`src/rtl/alu_seq_pkg.sv`:
```
// Shared types, field positions and decode helpers for the ALU issue sequencer.
package alu_seq_pkg;

   localparam int NUM_REGS = 4;
   localparam int REG_W    = 16;
   localparam int FUNC_W   = 4;
   localparam int STATUS_W = 8;
   localparam int INSTR_W  = 16;
   localparam int REG_AW   = 2;
   localparam int IMM8_W   = 8;

   localparam int FUNC_MSB = 15;
   localparam int FUNC_LSB = 12;
   localparam int IMM_BIT  = 11;
   localparam int RD_MSB   = 10;
   localparam int RD_LSB   = 9;
   localparam int RS_MSB   = 8;
   localparam int RS_LSB   = 7;
   localparam int RT_MSB   = 6;
   localparam int RT_LSB   = 5;
   localparam int HI_BIT   = 8;
   localparam int IMM8_MSB = 7;
   localparam int IMM8_LSB = 0;

   typedef enum logic [1:0] {
      IDLE = 2'd0,
      EXEC = 2'd1,
      DONE = 2'd2
   } seq_state_t;

   typedef struct packed {
      logic [FUNC_W-1:0] func;
      logic              imm;
      logic [REG_AW-1:0] rd;
      logic [REG_AW-1:0] rs;
      logic [REG_AW-1:0] rt;
      logic              hi;
      logic [IMM8_W-1:0] imm8;
   } instr_fields_t;

   // rs/rt and hi/imm8 overlap; the imm bit decides which view is meaningful.
   function automatic instr_fields_t decode_instr(input logic [INSTR_W-1:0] w);
      instr_fields_t f;
      f.func = w[FUNC_MSB:FUNC_LSB];
      f.imm  = w[IMM_BIT];
      f.rd   = w[RD_MSB:RD_LSB];
      f.rs   = w[RS_MSB:RS_LSB];
      f.rt   = w[RT_MSB:RT_LSB];
      f.hi   = w[HI_BIT];
      f.imm8 = w[IMM8_MSB:IMM8_LSB];
      return f;
   endfunction

   function automatic logic [REG_W-1:0] expand_imm(input logic hi, input logic [IMM8_W-1:0] imm8);
      return hi ? {imm8, 8'h00} : {8'h00, imm8};
   endfunction

endpackage

```
`src/rtl/alu_seq_regfile.sv`:
```
// Four-entry operand register file: one write port, three combinational read ports.
module alu_seq_regfile
   import alu_seq_pkg::*;
(
   input  logic              clk,
   input  logic              rst_n,
   input  logic              we,
   input  logic [REG_AW-1:0] waddr,
   input  logic [REG_W-1:0]  wdata,
   input  logic [REG_AW-1:0] raddr_a,
   output logic [REG_W-1:0]  rdata_a,
   input  logic [REG_AW-1:0] raddr_b,
   output logic [REG_W-1:0]  rdata_b,
   input  logic [REG_AW-1:0] raddr_d,
   output logic [REG_W-1:0]  rdata_d
);

   logic [NUM_REGS-1:0][REG_W-1:0] regs_q;

   genvar gi;
   generate
      for (gi = 0; gi < NUM_REGS; gi++) begin : g_reg
         logic [REG_W-1:0] q_reg;

         always_ff @(posedge clk or negedge rst_n) begin
            if (!rst_n) begin
               q_reg <= '0;
            end else if (we && (waddr == REG_AW'(gi))) begin
               q_reg <= wdata;
            end
         end

         assign regs_q[gi] = q_reg;
      end
   endgenerate

   assign rdata_a = regs_q[raddr_a];
   assign rdata_b = regs_q[raddr_b];
   assign rdata_d = regs_q[raddr_d];

endmodule

```
`src/rtl/alu_issue_seq.sv`:
```
// Issues one instruction at a time to the ALU, waits ALU_LAT+1 cycles and writes the result back.
// Optional ALU_SEQ_ACCEPT_IN_DONE_EN: accept the next instruction during the writeback cycle.
module alu_issue_seq
   import alu_seq_pkg::*;
#(
   parameter int ALU_LAT = 1
)
(
   input  logic                clk,
   input  logic                rst_n,
   input  logic                instr_valid,
   input  logic [INSTR_W-1:0]  instr,
   output logic                instr_ready,
   output logic [REG_W-1:0]    alu_a,
   output logic [REG_W-1:0]    alu_b,
   output logic [REG_W-1:0]    alu_imm_val,
   output logic                alu_imm,
   output logic [FUNC_W-1:0]   alu_func,
   input  logic [REG_W-1:0]    alu_out,
   input  logic [STATUS_W-1:0] alu_status,
   output logic                wb_valid,
   output logic [REG_AW-1:0]   wb_rd,
   output logic [REG_W-1:0]    wb_data,
   output logic [STATUS_W-1:0] status_q,
   output logic                busy
);

   localparam int CNT_W = 3;
   localparam logic [CNT_W-1:0] CNT_LAST = CNT_W'(ALU_LAT);

   seq_state_t          state_reg;
   seq_state_t          state_next;
   logic [CNT_W-1:0]    cnt_reg;
   logic [REG_AW-1:0]   rd_reg;
   logic [REG_AW-1:0]   wb_rd_reg;
   logic [REG_W-1:0]    wb_data_reg;
   logic [STATUS_W-1:0] status_reg;

   logic [REG_W-1:0]    alu_a_reg;
   logic [REG_W-1:0]    alu_b_reg;
   logic [REG_W-1:0]    alu_imm_val_reg;
   logic                alu_imm_reg;
   logic [FUNC_W-1:0]   alu_func_reg;

   instr_fields_t       fields;
   logic [REG_W-1:0]    rf_rs;
   logic [REG_W-1:0]    rf_rt;
   logic [REG_W-1:0]    rf_rd;
   logic [REG_W-1:0]    rs_val;
   logic [REG_W-1:0]    rt_val;
   logic [REG_W-1:0]    rd_val;
   logic                accept;
   logic                exec_last;

   assign fields    = decode_instr(instr);
   assign exec_last = (state_reg == EXEC) && (cnt_reg == CNT_LAST);

`ifdef ALU_SEQ_ACCEPT_IN_DONE_EN
   assign instr_ready = (state_reg == IDLE) || (state_reg == DONE);
`else
   assign instr_ready = (state_reg == IDLE);
`endif

   assign accept = instr_valid && instr_ready;

   alu_seq_regfile u_regfile (
      .clk     (clk),
      .rst_n   (rst_n),
      .we      (exec_last),
      .waddr   (rd_reg),
      .wdata   (alu_out),
      .raddr_a (fields.rs),
      .rdata_a (rf_rs),
      .raddr_b (fields.rt),
      .rdata_b (rf_rt),
      .raddr_d (fields.rd),
      .rdata_d (rf_rd)
   );

`ifdef ALU_SEQ_ACCEPT_IN_DONE_EN
   // Operands picked up in DONE must see the result being retired in that same cycle.
   logic wb_fwd;
   assign wb_fwd = (state_reg == DONE);
   assign rs_val = (wb_fwd && (fields.rs == wb_rd_reg)) ? wb_data_reg : rf_rs;
   assign rt_val = (wb_fwd && (fields.rt == wb_rd_reg)) ? wb_data_reg : rf_rt;
   assign rd_val = (wb_fwd && (fields.rd == wb_rd_reg)) ? wb_data_reg : rf_rd;
`else
   assign rs_val = rf_rs;
   assign rt_val = rf_rt;
   assign rd_val = rf_rd;
`endif

   always_comb begin
      state_next = state_reg;
      unique case (state_reg)
         IDLE:    if (accept) state_next = EXEC;
         EXEC:    if (exec_last) state_next = DONE;
         DONE:    state_next = accept ? EXEC : IDLE;
         default: state_next = IDLE;
      endcase
   end

   always_ff @(posedge clk or negedge rst_n) begin
      if (!rst_n) begin
         state_reg <= IDLE;
         cnt_reg   <= '0;
      end else begin
         state_reg <= state_next;
         if (accept) begin
            cnt_reg <= '0;
         end else if (state_reg == EXEC) begin
            cnt_reg <= cnt_reg + CNT_W'(1);
         end
      end
   end

   // Issue registers stay put until the next acceptance so the ALU sees stable inputs.
   always_ff @(posedge clk or negedge rst_n) begin
      if (!rst_n) begin
         alu_a_reg       <= '0;
         alu_b_reg       <= '0;
         alu_imm_val_reg <= '0;
         alu_imm_reg     <= 1'b0;
         alu_func_reg    <= '0;
         rd_reg          <= '0;
      end else if (accept) begin
         alu_a_reg       <= fields.imm ? '0 : rs_val;
         alu_b_reg       <= fields.imm ? rd_val : rt_val;
         alu_imm_val_reg <= fields.imm ? expand_imm(fields.hi, fields.imm8) : '0;
         alu_imm_reg     <= fields.imm;
         alu_func_reg    <= fields.func;
         rd_reg          <= fields.rd;
      end
   end

   always_ff @(posedge clk or negedge rst_n) begin
      if (!rst_n) begin
         wb_rd_reg   <= '0;
         wb_data_reg <= '0;
         status_reg  <= '0;
      end else if (exec_last) begin
         wb_rd_reg   <= rd_reg;
         wb_data_reg <= alu_out;
         status_reg  <= alu_status;
      end
   end

   assign alu_a       = alu_a_reg;
   assign alu_b       = alu_b_reg;
   assign alu_imm_val = alu_imm_val_reg;
   assign alu_imm     = alu_imm_reg;
   assign alu_func    = alu_func_reg;
   assign wb_valid    = (state_reg == DONE);
   assign wb_rd       = wb_rd_reg;
   assign wb_data     = wb_data_reg;
   assign status_q    = status_reg;
   assign busy        = (state_reg != IDLE);

endmodule

```
`config.mk`:
```
export PLATFORM = ihp-sg13g2
export DESIGN_NAME = alu_issue_seq
export DESIGN_NICKNAME = d
export VERILOG_FILES = /design/src/rtl/alu_seq_pkg.sv /design/src/rtl/alu_seq_regfile.sv /design/src/rtl/alu_issue_seq.sv
export SDC_FILE = /design/constraint.sdc
export NUM_CORES = 1
export LEC_CHECK = 0
export BUFFER_PORTS_ARGS = -buffer_cell sg13g2_buf_2
export CAP_MARGIN = 20
export CORE_MARGIN = 20
export CORE_UTILIZATION = 30
export DETAILED_ROUTE_END_ITERATION = 6
export PLACE_DENSITY = 0.53
export SYNTH_ARGS = -nofsm -noshare
export SYNTH_HDL_FRONTEND = slang
export SYNTH_SLANG_ARGS = --single-unit
export TNS_END_PERCENT = 30
```
`constraint.sdc`:
```
create_clock -name clk -period 2.77 [get_ports clk]
set_input_delay 0.277 -clock clk [delete_from_list [all_inputs] [get_ports clk]]
set_output_delay 0.277 -clock clk [all_outputs]
set_load 0.1 [all_outputs]
```
### Word level (Yosys, flattened, before mapping)

Cells that the tools add are included.

| operators by class | value |
|---|---|
| add/sub/neg operators | 1 |
| $mul | 0 |
| divide/modulo/power cells | 0 |
| $lt $le $gt $ge | 3 |
| eq/ne operators | 8 |
| shift operators | 0 |
| mux-type cells | 16 |
| bitwise logic cells | 0 |
| reductions and logical operators | 11 |

Operator list:

| kind | count |
|---|---|
| $mux 16 | 7 |
| $bmux 16 s2 | 3 |
| $lt 2x3->1 const B | 3 |
| $eq 2x2->1 const B | 3 |
| $logic_and 1x1->1 | 6 |
| $mux 3 | 2 |
| $pmux 2 s3 | 1 |
| $eq 2x1->1 const B | 2 |
| $logic_not 2->1 | 2 |
| $mux 2 | 2 |
| $ne 2x1->1 const B | 2 |
| $reduce_bool 2->1 | 2 |
| $add 3x1->3 const B | 1 |
| $eq 3x1->1 const B | 1 |
| $reduce_and 2->1 | 1 |
| $mux 1 | 1 |

| storage, ports and cells | value |
|---|---|
| register bits | 150 |
| latch bits | 0 |
| bits in writable memories | 0 |
| bits in read-only memories | 0 |
| memories kept | 0 |

### Logic depth before layout (Yosys ltp)

Gate-level depths: netlist of the first run.

| logic depth | value |
|---|---|
| depth after elaboration | 4 |
| gate-level depth with buffers | 9 |

### Modules after synthesis

Synthesis of the first run repeated with hierarchy kept, for this count alone.

| unflattened totals | value |
|---|---|
| cells, all modules | 455 |
| area, all modules | 13383.0 µm² |

Modules (own cells, without submodules):

| module | times used | cells an instance | area an instance (µm²) | sequential area each (µm²) |
|---|---|---|---|---|
| alu_issue_seq | 1 | 255 | 6943.7 | 4213.0 |
| alu_seq_regfile | 1 | 200 | 6439.3 | 3135.3 |

### Worst setup path after synthesis of the first run

OpenSTA, ideal clock, no wires.

| timing | value |
|---|---|
| path type | register to output |
| start | reg state_reg[0] |
| end | out busy |
| arrival time | 1.538 ns |
| required time | 2.493 ns |
| setup slack | 0.955 ns |
| cell stages (with the launch flop) | 4 |
| buffers on the path | 1 |
| cell sequence | dfrbpq_1 -> buf_8 -> nor2_1 -> inv_1 |

| between the ends | value |
|---|---|
| longest elaborated chain between the ends | 1 |

RTL lines:

| element | line | text |
|---|---|---|
| start, declared | alu_issue_seq.sv:31 | `seq_state_t state_reg;` |
| start signal, assigned | alu_issue_seq.sv:108 | `state_reg <= state_next;` |
| $reduce_bool 2->1 | alu_issue_seq.sv:157 | `assign busy = (state_reg != IDLE);` |
| end, declared | alu_issue_seq.sv:25 | `output logic busy` |

No other way between the ends.

### Worst setup path after layout of the first run

| timing | value |
|---|---|
| start | reg state_reg[1] |
| end | reg u_regfile.g_reg[2].q_reg[0] |

| between the ends | value |
|---|---|
| longest elaborated chain between the ends | 3 |

RTL lines:

| element | line | text |
|---|---|---|
| $eq 2x1->1 | alu_issue_seq.sv:56 | `assign exec_last = (state_reg == EXEC) && (cnt_reg == CNT_LAST);` |
| $logic_and 1x1->1 | alu_issue_seq.sv:56 |  |
| $logic_and 1x1->1 | alu_seq_regfile.sv:28 | `end else if (we && (waddr == REG_AW'(gi))) begin` |
| end signal, assigned | alu_seq_regfile.sv:29 | `q_reg <= wdata;` |
| end, declared | alu_seq_regfile.sv:23 | `logic [REG_W-1:0] q_reg;` |

No other way between the ends.
A chain may end at the register's enable or synchronous reset.

==> results.md, run 1 <==
Timing:
- For the final database, setup skew stands at 0.007954 ns.
- The max-slew violation count was 0.
- The smallest clock period supported by the final layout is computed as 1.806 ns.
- Setup repair after global routing left no endpoint under its margin.
- Headroom to the max-slew limit came out at 81.14%.
- The max-fanout violation count is 1.
- The total negative slack is 0 ns.
- The final setup violation count is 0.
- The slew at the pin closest to its max-slew limit is 0.4728 ns.
- The worst path uses 65.20% of the clock period.
- For this run, the top clock speed supported by timing is 553.7 MHz.
- The count of final hold-check violations is 0.

Clock network:
- The clock latency at the later pin of the worst-skew pair is 0.37 ns.
- Buffers inserted to repair hold after CTS numbered 0.
- Once the clock tree was built, the setup fixing pass inserted 0 buffers.
- The post-cts resize count is 0.
- In this run, CTS created clock tree buffers numbering 49.
- The clock root buffer master is sg13g2_buf_8.
- The number of clock sinks is 150.
- The clock-pin slew on the worst setup and hold paths is 0.03 ns.
- The level count of the clock H-tree is 5.
- TritonCTS built the clock tree.
- The longest clock path from root to sink contains 3 buffers.

Power:
- In this run the static leakage power is 1789 nW.
- The areal power density over the cells is 697.5 nW/um2.
- VDD sags by at most 5.222 mV.
- Total power for the finished layout comes to 0.01095 W.

Min path:
- The number of cells on the worst hold path is 3.
- The path class of the tightest hold or removal check is in2reg.
- For hold timing, the worst endpoint is alu_imm_val[4]$_DFFE_PN0P_.
- In this run the most critical hold path is launched from instr[4].

Layout:
- Once layout is complete, the cells apart from fillers number 723.
- The finished cells cover 15,710 um2.
- Of the cells placed in the final design, the portion with a size suffix greater than 1 is 24.76%.
- The final antenna diode count is 0.
- For this run, the post-layout net count is 758.
- The footprint of the multi-input gates is 5133 um2.
- The number of inserted filler cells in the final layout is 2,579.
- Cells fill 37.02% of the core in the end.
- The register with the most flip-flops in the layout has 64 of them.
- Relative to the synthesized area, the layout overhead comes to 20.49%.
- The sequential cells in the finished layout cover a total of 7348 um2.

Floorplanning:
- The die is 248.4 um wide.
- The floorplan step defined a die boundary enclosing 61,720 um2.
- Once the floorplan was initialized, standard cells occupied 30.72% of the core.
- Measured along the y axis, the die boundary spans 248.4 um.
- The number of primary I/O pins is 125.
- The flow inserted 0 tap cells.
- The total area inside the core boundary comes to 42,420 um2.
- The standard-cell row count is 54.

Route:
- Using the TritonRoute via totals, the vias-per-cell ratio works out to 6.506.
- The length of the first detailed-routing pass in iterations is 4.
- After detailed routing, the average wire length per cell comes to 38.98 um.
- The number of antenna-violating nets in the routed design is 0.
- The post-detailed-routing wire length is 28,180 um.
- The routed layout has 4,704 vias.
- The detailed router finished its first iteration with 116 violations.
- The remaining routing DRC violations is 0.

Logic synthesis:
- For this run, the number of Yosys warnings is 1.
- After technology mapping, the gate count stands at 513.
- The largest total area in the synthesized netlist belongs to sg13g2_dfrbpq_1.
- The top cell type by area accounts for 56.38% of the synthesized area.
- Synthesis inferred 150 register bits.
- The post-synthesis cell type count is 26.
- The number of nets handed over by synthesis was 556.
- The synthesized area per cell is 25.41 um2.
- Summing every instance area after synthesis gives 13,030 um2.
- Yosys attributes the largest share of cell area to sg13g2_dfrbpq_1 (56%), sg13g2_mux4_1 (14%), sg13g2_mux2_1 (14%).
- The part of the Yosys area used for sequential elements is 56.38%.

Worst setup path:
- The endpoint of the most critical register-to-register path is u_regfile.g_reg[2].q_reg[0]$_DFFE_PN0P_.
- The count of cells along the worst register-to-register path is 7.
- By startpoint and endpoint, the worst setup path is classified as reg2reg.
- The maximum fanout encountered on the critical timing path is 7.
- Data arrives at the worst endpoint at 2.05 ns.
- The critical path capture point type is a flop.
- For flop-to-flop paths, the worst setup slack is 0.96 ns.
- STA classifies the critical path startpoint as a flop.
- The worst register-to-register path begins at state_reg[1]$_DFFE_PN0P_.
- At the worst endpoint, the required time is 3.02 ns.

Status:
- The final reports fail on fanout limit.
- The flow ran to the end, but the final reports show violations.

Global routing:
- The total grt overflow is 0.
- The initial antenna violation count was 0.
- The via count of the first global-routing pass is 5,298.
- The total routing resource utilization after global routing is 6.038%.
- The largest net degree at the start of global routing is 17.
- The first global-routing pass estimated 41,770 um of wire.

Place:
- In this run the tool buffered the top-level ports with 124 buffer cells.
- Once placement finished, the instance area stood at 14,150 um2.
- The detailed-placement wirelength estimate is 21,570 um.
- The congestion estimate from routability-driven global placement came to 0.5329.
- Once placement completed, the tool counted placed cells totaling 664.

Flow run:
- Across the run, the number of max-cap violations was 0.
==> worst max path at each step <==
stage | from | to | slack [ns] | cells past startpoint
after detailed placement | state_reg[1]$_DFFE_PN0P_ | u_regfile.g_reg[2].q_reg[2]$_DFFE_PN0P_ | 0.95 | 7
after floorplan | state_reg[0]$_DFFE_PN0P_ | busy | 0.96 | 3
after global placement | cnt_reg[1]$_DFFE_PN0P_ | u_regfile.g_reg[2].q_reg[4]$_DFFE_PN0P_ | 1.05 | 7
final | state_reg[1]$_DFFE_PN0P_ | u_regfile.g_reg[2].q_reg[0]$_DFFE_PN0P_ | 0.96 | 7
after global routing | state_reg[1]$_DFFE_PN0P_ | u_regfile.g_reg[2].q_reg[5]$_DFFE_PN0P_ | 0.85 | 7
after CTS | state_reg[1]$_DFFE_PN0P_ | u_regfile.g_reg[2].q_reg[0]$_DFFE_PN0P_ | 0.93 | 7
==> cell families after synthesis <==
kind of cell | share of synthesized area, %
muxes | 27.53
AOI/OAI and AO/OA | 5.414
and+or+nand+nor | 6.431
DFF | 56.38
buffers and inverters | 4.246
==> cell usage after synthesis, drive strengths merged <==
library cell / n
mux2: 97
nor2b: 19
a22oi: 2
and3: 1
a21oi: 17
nand3b: 1
nand2b: 3
dfrbpq: 150
nand2: 52
buf: 41
nand3: 1
nor2: 4
a21o: 16
and2: 17
or3: 1
o21ai: 36
mux4: 48
inv: 6
nor3: 1
==> critical path, cell delays in order, from the launching register on <==
cell and delay [ns]:
sg13g2_dfrbpq_1 0.21, sg13g2_nand2b_2 0.13, sg13g2_or3_1 0.27, sg13g2_inv_8 0.06, sg13g2_buf_1 0.18, sg13g2_nand3b_1 0.44
sg13g2_buf_2 0.24, sg13g2_mux2_1 0.15
==> power by group <==
group / total (W) / internal, W / switching [W]
Combinational: 0.00367 / 0.00126 / 0.00241
Sequential: 0.00481 / 0.00430 / 0.000510
Clock: 0.00247 / 0.00172 / 0.000751
==> routing by layer <==
layer   vias up  wire, um  track usage [%]
Metal5        -         0                0
Metal2     2228     15440            15.00
Metal1     2447         -                -
Metal3       29     12540            9.710
Metal4        0       195                0
==> cell usage in the layout (no fill, tap or decap), types with 2 or more instances in the layout <==
| master | Yosys | final |
|---|---|---|
| sg13g2_a22oi_1 | 2 | 2 |
| sg13g2_buf_1 | 14 | 67 |
| sg13g2_nor2_1 | 3 | 3 |
| sg13g2_mux2_1 | 97 | 97 |
| sg13g2_buf_16 | 1 | 16 |
| sg13g2_buf_8 | 6 | 33 |
| sg13g2_nand2b_2 | 2 | 2 |
| sg13g2_o21ai_1 | 36 | 36 |
| sg13g2_nand2_1 | 52 | 52 |
| sg13g2_buf_2 | 13 | 125 |
| sg13g2_a21oi_1 | 17 | 17 |
| sg13g2_mux4_1 | 48 | 48 |
| sg13g2_inv_1 | 5 | 15 |
| sg13g2_nor2b_1 | 19 | 19 |
| sg13g2_dfrbpq_1 | 150 | 150 |
| sg13g2_a21o_1 | 16 | 16 |
| sg13g2_and2_1 | 17 | 17 |
==> metrics by stage <==
| step | worst slack (ns) | hold slack, ns |
|---|---|---|
| 6_report | 0.9640 | 0.08848 |
| 5_1_grt | 0.8450 | 0.06042 |
| 4_1_cts | 0.9303 | 0.06390 |
| 3_5_place_dp | 0.9524 | 0.2757 |
| 3_3_place_gp | 1.049 | 0.2708 |
| 2_1_floorplan | 0.9550 | 0.3064 |
==> area by class of cell <==
type	count	share of cell area [%]
Clock inverter	10	0.3466
Inverter	6	0.2888
Sequential cell	150	46.79
Clock buffer	49	9.577
Timing Repair Buffer	192	10.32
Multi-Input combinational cell	316	32.68
Power figures use the tool's default switching activity.
==> run 2, diff against run 1 <==
PLACE_DENSITY = 0.55   (was 0.53)
clock period = 1.5 ns   (was 2.77 ns; I/O delays follow)
==> run 2 against run 1 <==
- the flow still finishes with violations (fanout limit)
- clock power increased by 86%
- critical path type unchanged
- routed wire length increased by 2.4%
- global-route usage increased by 0.18 points
- clock skew decreased by 0.0038 ns
- critical endpoint is now u_regfile.g_reg[0].q_reg[7]$_DFFE_PN0P_
==> results.md, run 2 (same netlist as run 1, synthesis figures left out) <==
Place:
- Detailed placement finished with a half-perimeter wire length of 21,850 um.
- Input and output buffers added on the ports amount to 124.
- After detailed placement, the design holds a cell count of 675.
- Routability-driven placement finished with a final weighted congestion of 0.5423.

Floorplanning:
- The initial core utilization is 30.72%.
- The design received a total of 0 well taps at floorplan.
- Measured along the x axis, the die boundary spans 248.4 um.
- The die outline height is 248.4 um.
- In this run the core area contains 54 standard-cell rows.
- The floorplan step defined a die boundary enclosing 61,720 um2.
- The area inside the core boundary is 42,420 um2.
- The number of primary I/O pins is 125.

Worst setup path:
- Traced cell by cell, the critical path runs through nand2b_2, or3_1, nor3_2, buf_2, mux2_1.
- The critical path capture point type is a flop.
- The maximum fanout encountered on the critical timing path is 6.
- At the worst endpoint, the required time is 1.75 ns.
- The internal reg-to-reg setup slack is 0.08 ns.
- The endpoint of the most critical register-to-register path is u_regfile.g_reg[0].q_reg[7]$_DFFE_PN0P_.
- The slowest cell on the critical path is sg13g2_or3_1.
- The type of the setup path with the least slack is reg2reg.
- In this design, the stage delay of the slowest critical-path cell is 0.30 ns.
- The count of cells along the worst register-to-register path is 5.
- The worst setup path is launched from a flop.
- For the worst setup path, the data arrival time is 1.67 ns.
- The critical register-to-register path startpoint is cnt_reg[1]$_DFFE_PN0P_.

Min path:
- The path type of the worst min-delay path is in2reg.
- The capture endpoint of the worst hold path is u_regfile.g_reg[3].q_reg[9]$_DFFE_PN0P_.
- The number of cells on the worst hold path is 2.
- In this run the most critical hold path is launched from alu_out[9].

Timing:
- Summed over all failing endpoints, the final setup total negative slack is 0 ns.
- Setup repair after global routing left no endpoint under its margin.
- The max-fanout violation count was 1.
- The clock arrives with 0.004169 ns of skew.
- At the pin with the least slew margin, the transition time is 0.3935 ns.
- The final clock period utilization by the worst path is 94.57%.
- In this run the tightest slew margin relative to its limit is 84.31%.
- The count of final hold-check violations is 0.
- The final setup violation count is 0.
- The max-slew violation count is 0.
- For this run, the top clock speed supported by timing is 705.0 MHz.
- Counting I/O delays and the setup requirement, the final critical path takes 1.418 ns.

Layout:
- Fill cells in the final layout number 2,561.
- The filler-free cell count of the finished design is 764.
- At the end of the flow, the number of nets in the layout was 799.
- The top cell types in the final layout, fill and taps aside, are sg13g2_dfrbpq_1 (150), sg13g2_buf_2 (143), sg13g2_mux2_1 (97).
- The repair_antennas step left the layout with diodes totalling 0.
- The synthesis-to-layout area growth is 25.45%.
- The fraction of final layout cells sized beyond drive strength 1 is 26.57%.
- The most common library cell in the layout ignoring fill and taps is sg13g2_dfrbpq_1.
- The register with the most flip-flops in the layout has 64 of them.
- For this run, the share of the core covered by cells in the final layout is 38.54%.

Clock network:
- Clock tree synthesis inserted a total of 49 buffers.
- TritonCTS built the clock tree.
- Post-CTS repair changed the size of 0 cells.
- The clock net in this run drives a total of 150 sinks.
- The clock-pin slew on the worst setup and hold paths is 0.03 ns.
- The clock root buffer master is sg13g2_buf_8.
- The level count of the clock H-tree is 5.
- The clock latency at the later pin of the worst-skew pair is 0.37 ns.
- The number of hold-repair buffers added at the cts stage is 25.
- The number of buffers on the longest clock path is 3.
- Buffers added to address setup during post-CTS repair amount to 0.

Power:
- Registers are responsible for 43.6% of the overall power.
- The combinational fraction of design power is 33.9%.
- The reported leakage power is 1758 nW.
- Across the VDD grid, the largest voltage drop is 12.58 mV.
- The cell-internal power is 0.01353 W.
- The analysis attributes to net switching a power of 0.006836 W.
- In this run, the clock network consumes 22.6% of the power.
- The areal power density over the cells is 1245 nW/um2.
- The switching share of power is 33.57%.

Route:
- The detail-routed via count per cell is 6.386.
- The number of antenna-violating nets in the routed design is 0.
- After detailed routing, the number of remaining DRC violations is 0.
- The final layout contains routed wiring with a total length of 28,850 um.
- The length of the first detailed-routing pass in iterations is 4.
- After the first detailed-routing iteration, the DRC count stood at 142.
- The wire length on Metal2 is 15,390 um.
- The Metal3 wire length is 13,370 um.
- After detailed routing, the average wire length per cell comes to 37.76 um.
- The detailed router placed 4,879 vias in this run.
- The detailed-routed wire length on Metal4 is 86 um.

Global routing:
- Global routing used 6.214% of the available tracks.
- The first global-routing pass estimated 42,490 um of wire.
- The Metal2 track demand over resource is 15.13%.
- The initial antenna violation count was 0.
- The via count of the first global-routing pass is 5,324.
- The total grt overflow is 0.
- In the global route stage, Metal3 resource usage came out at 10.23%.
- The largest net degree at the start of global routing is 17.
- The highest-utilization routing layer at the global route stage is Metal2.
- The Metal4 global-route usage is 0%.

Flow run:
- Across the run, the number of max-cap violations was 0.

Status:
- The run finished, with violations left.
- The final reports fail on fanout limit.
run 2: final cells by class:
type / count / area (um2) / share of cell area [%]
sequential: 150 / 7348 / 44.94
timing repair buffer: 233 / 2261 / 13.83
inverter: 6 / 47.17 / 0.2885
clock inverter: 10 / 54.43 / 0.3329
multi-input combinational: 316 / 5137 / 31.41
clock buffer: 49 / 1504 / 9.199
run 2: power by group through the flow:
stage               Combinational [W]  Sequential (W)  Clock [W]
floorplan                     0.00266          0.0116          0
global placement              0.00685         0.00882          0
detailed placement            0.00691         0.00890          0
CTS                           0.00696         0.00888    0.00465
global route                  0.00726         0.00904    0.00485
finish                        0.00689         0.00887    0.00460
run 2: worst max-delay path by stage:
stage	from	to	slack (ns)	cells after the start
after detailed placement	state_reg[1]$_DFFE_PN0P_	u_regfile.g_reg[0].q_reg[7]$_DFFE_PN0P_	0.09	5
after floorplan	state_reg[0]$_DFFE_PN0P_	alu_a[10]$_DFFE_PN0P_	0.23	7
final	cnt_reg[1]$_DFFE_PN0P_	u_regfile.g_reg[0].q_reg[7]$_DFFE_PN0P_	0.08	5
after global placement	cnt_reg[1]$_DFFE_PN0P_	u_regfile.g_reg[0].q_reg[10]$_DFFE_PN0P_	0.15	5
after global routing	cnt_reg[1]$_DFFE_PN0P_	u_regfile.g_reg[0].q_reg[7]$_DFFE_PN0P_	0.007	5
after CTS	cnt_reg[1]$_DFFE_PN0P_	u_regfile.g_reg[0].q_reg[7]$_DFFE_PN0P_	0.07	5
run 2: stage by stage:
| stage | setup WS [ns] | hold slack (ns) | instance area (um2) | power, W |
|---|---|---|---|---|
| detailed placement | 0.08597 | 0.2748 | 14300 | 0.01581 |
| global route | 0.006885 | 0.006098 | 16350 | 0.02114 |
| CTS | 0.06543 | 0.001249 | 16270 | 0.02049 |
| finish | 0.08151 | 0.02489 | 16350 | 0.02036 |
| global placement | 0.1502 | 0.2708 | 14300 | 0.01567 |
| floorplan | 0.2296 | 0.2470 | 13040 | 0.01422 |
run 2: worst max-delay path, delay by kind of cell, from the launching register on:
kind	cells	cell delay (ns)
and+or+nand+nor	3	0.70
buffers and inverters	1	0.21
muxes	1	0.18
DFF	1	0.21
run 2: layer usage:
metal   up-vias  part of all wire (%)
Metal4        0                  0.30
Metal2     2325                    53
Metal3       26                    46
Metal1     2528                     -
Metal5        -                     0
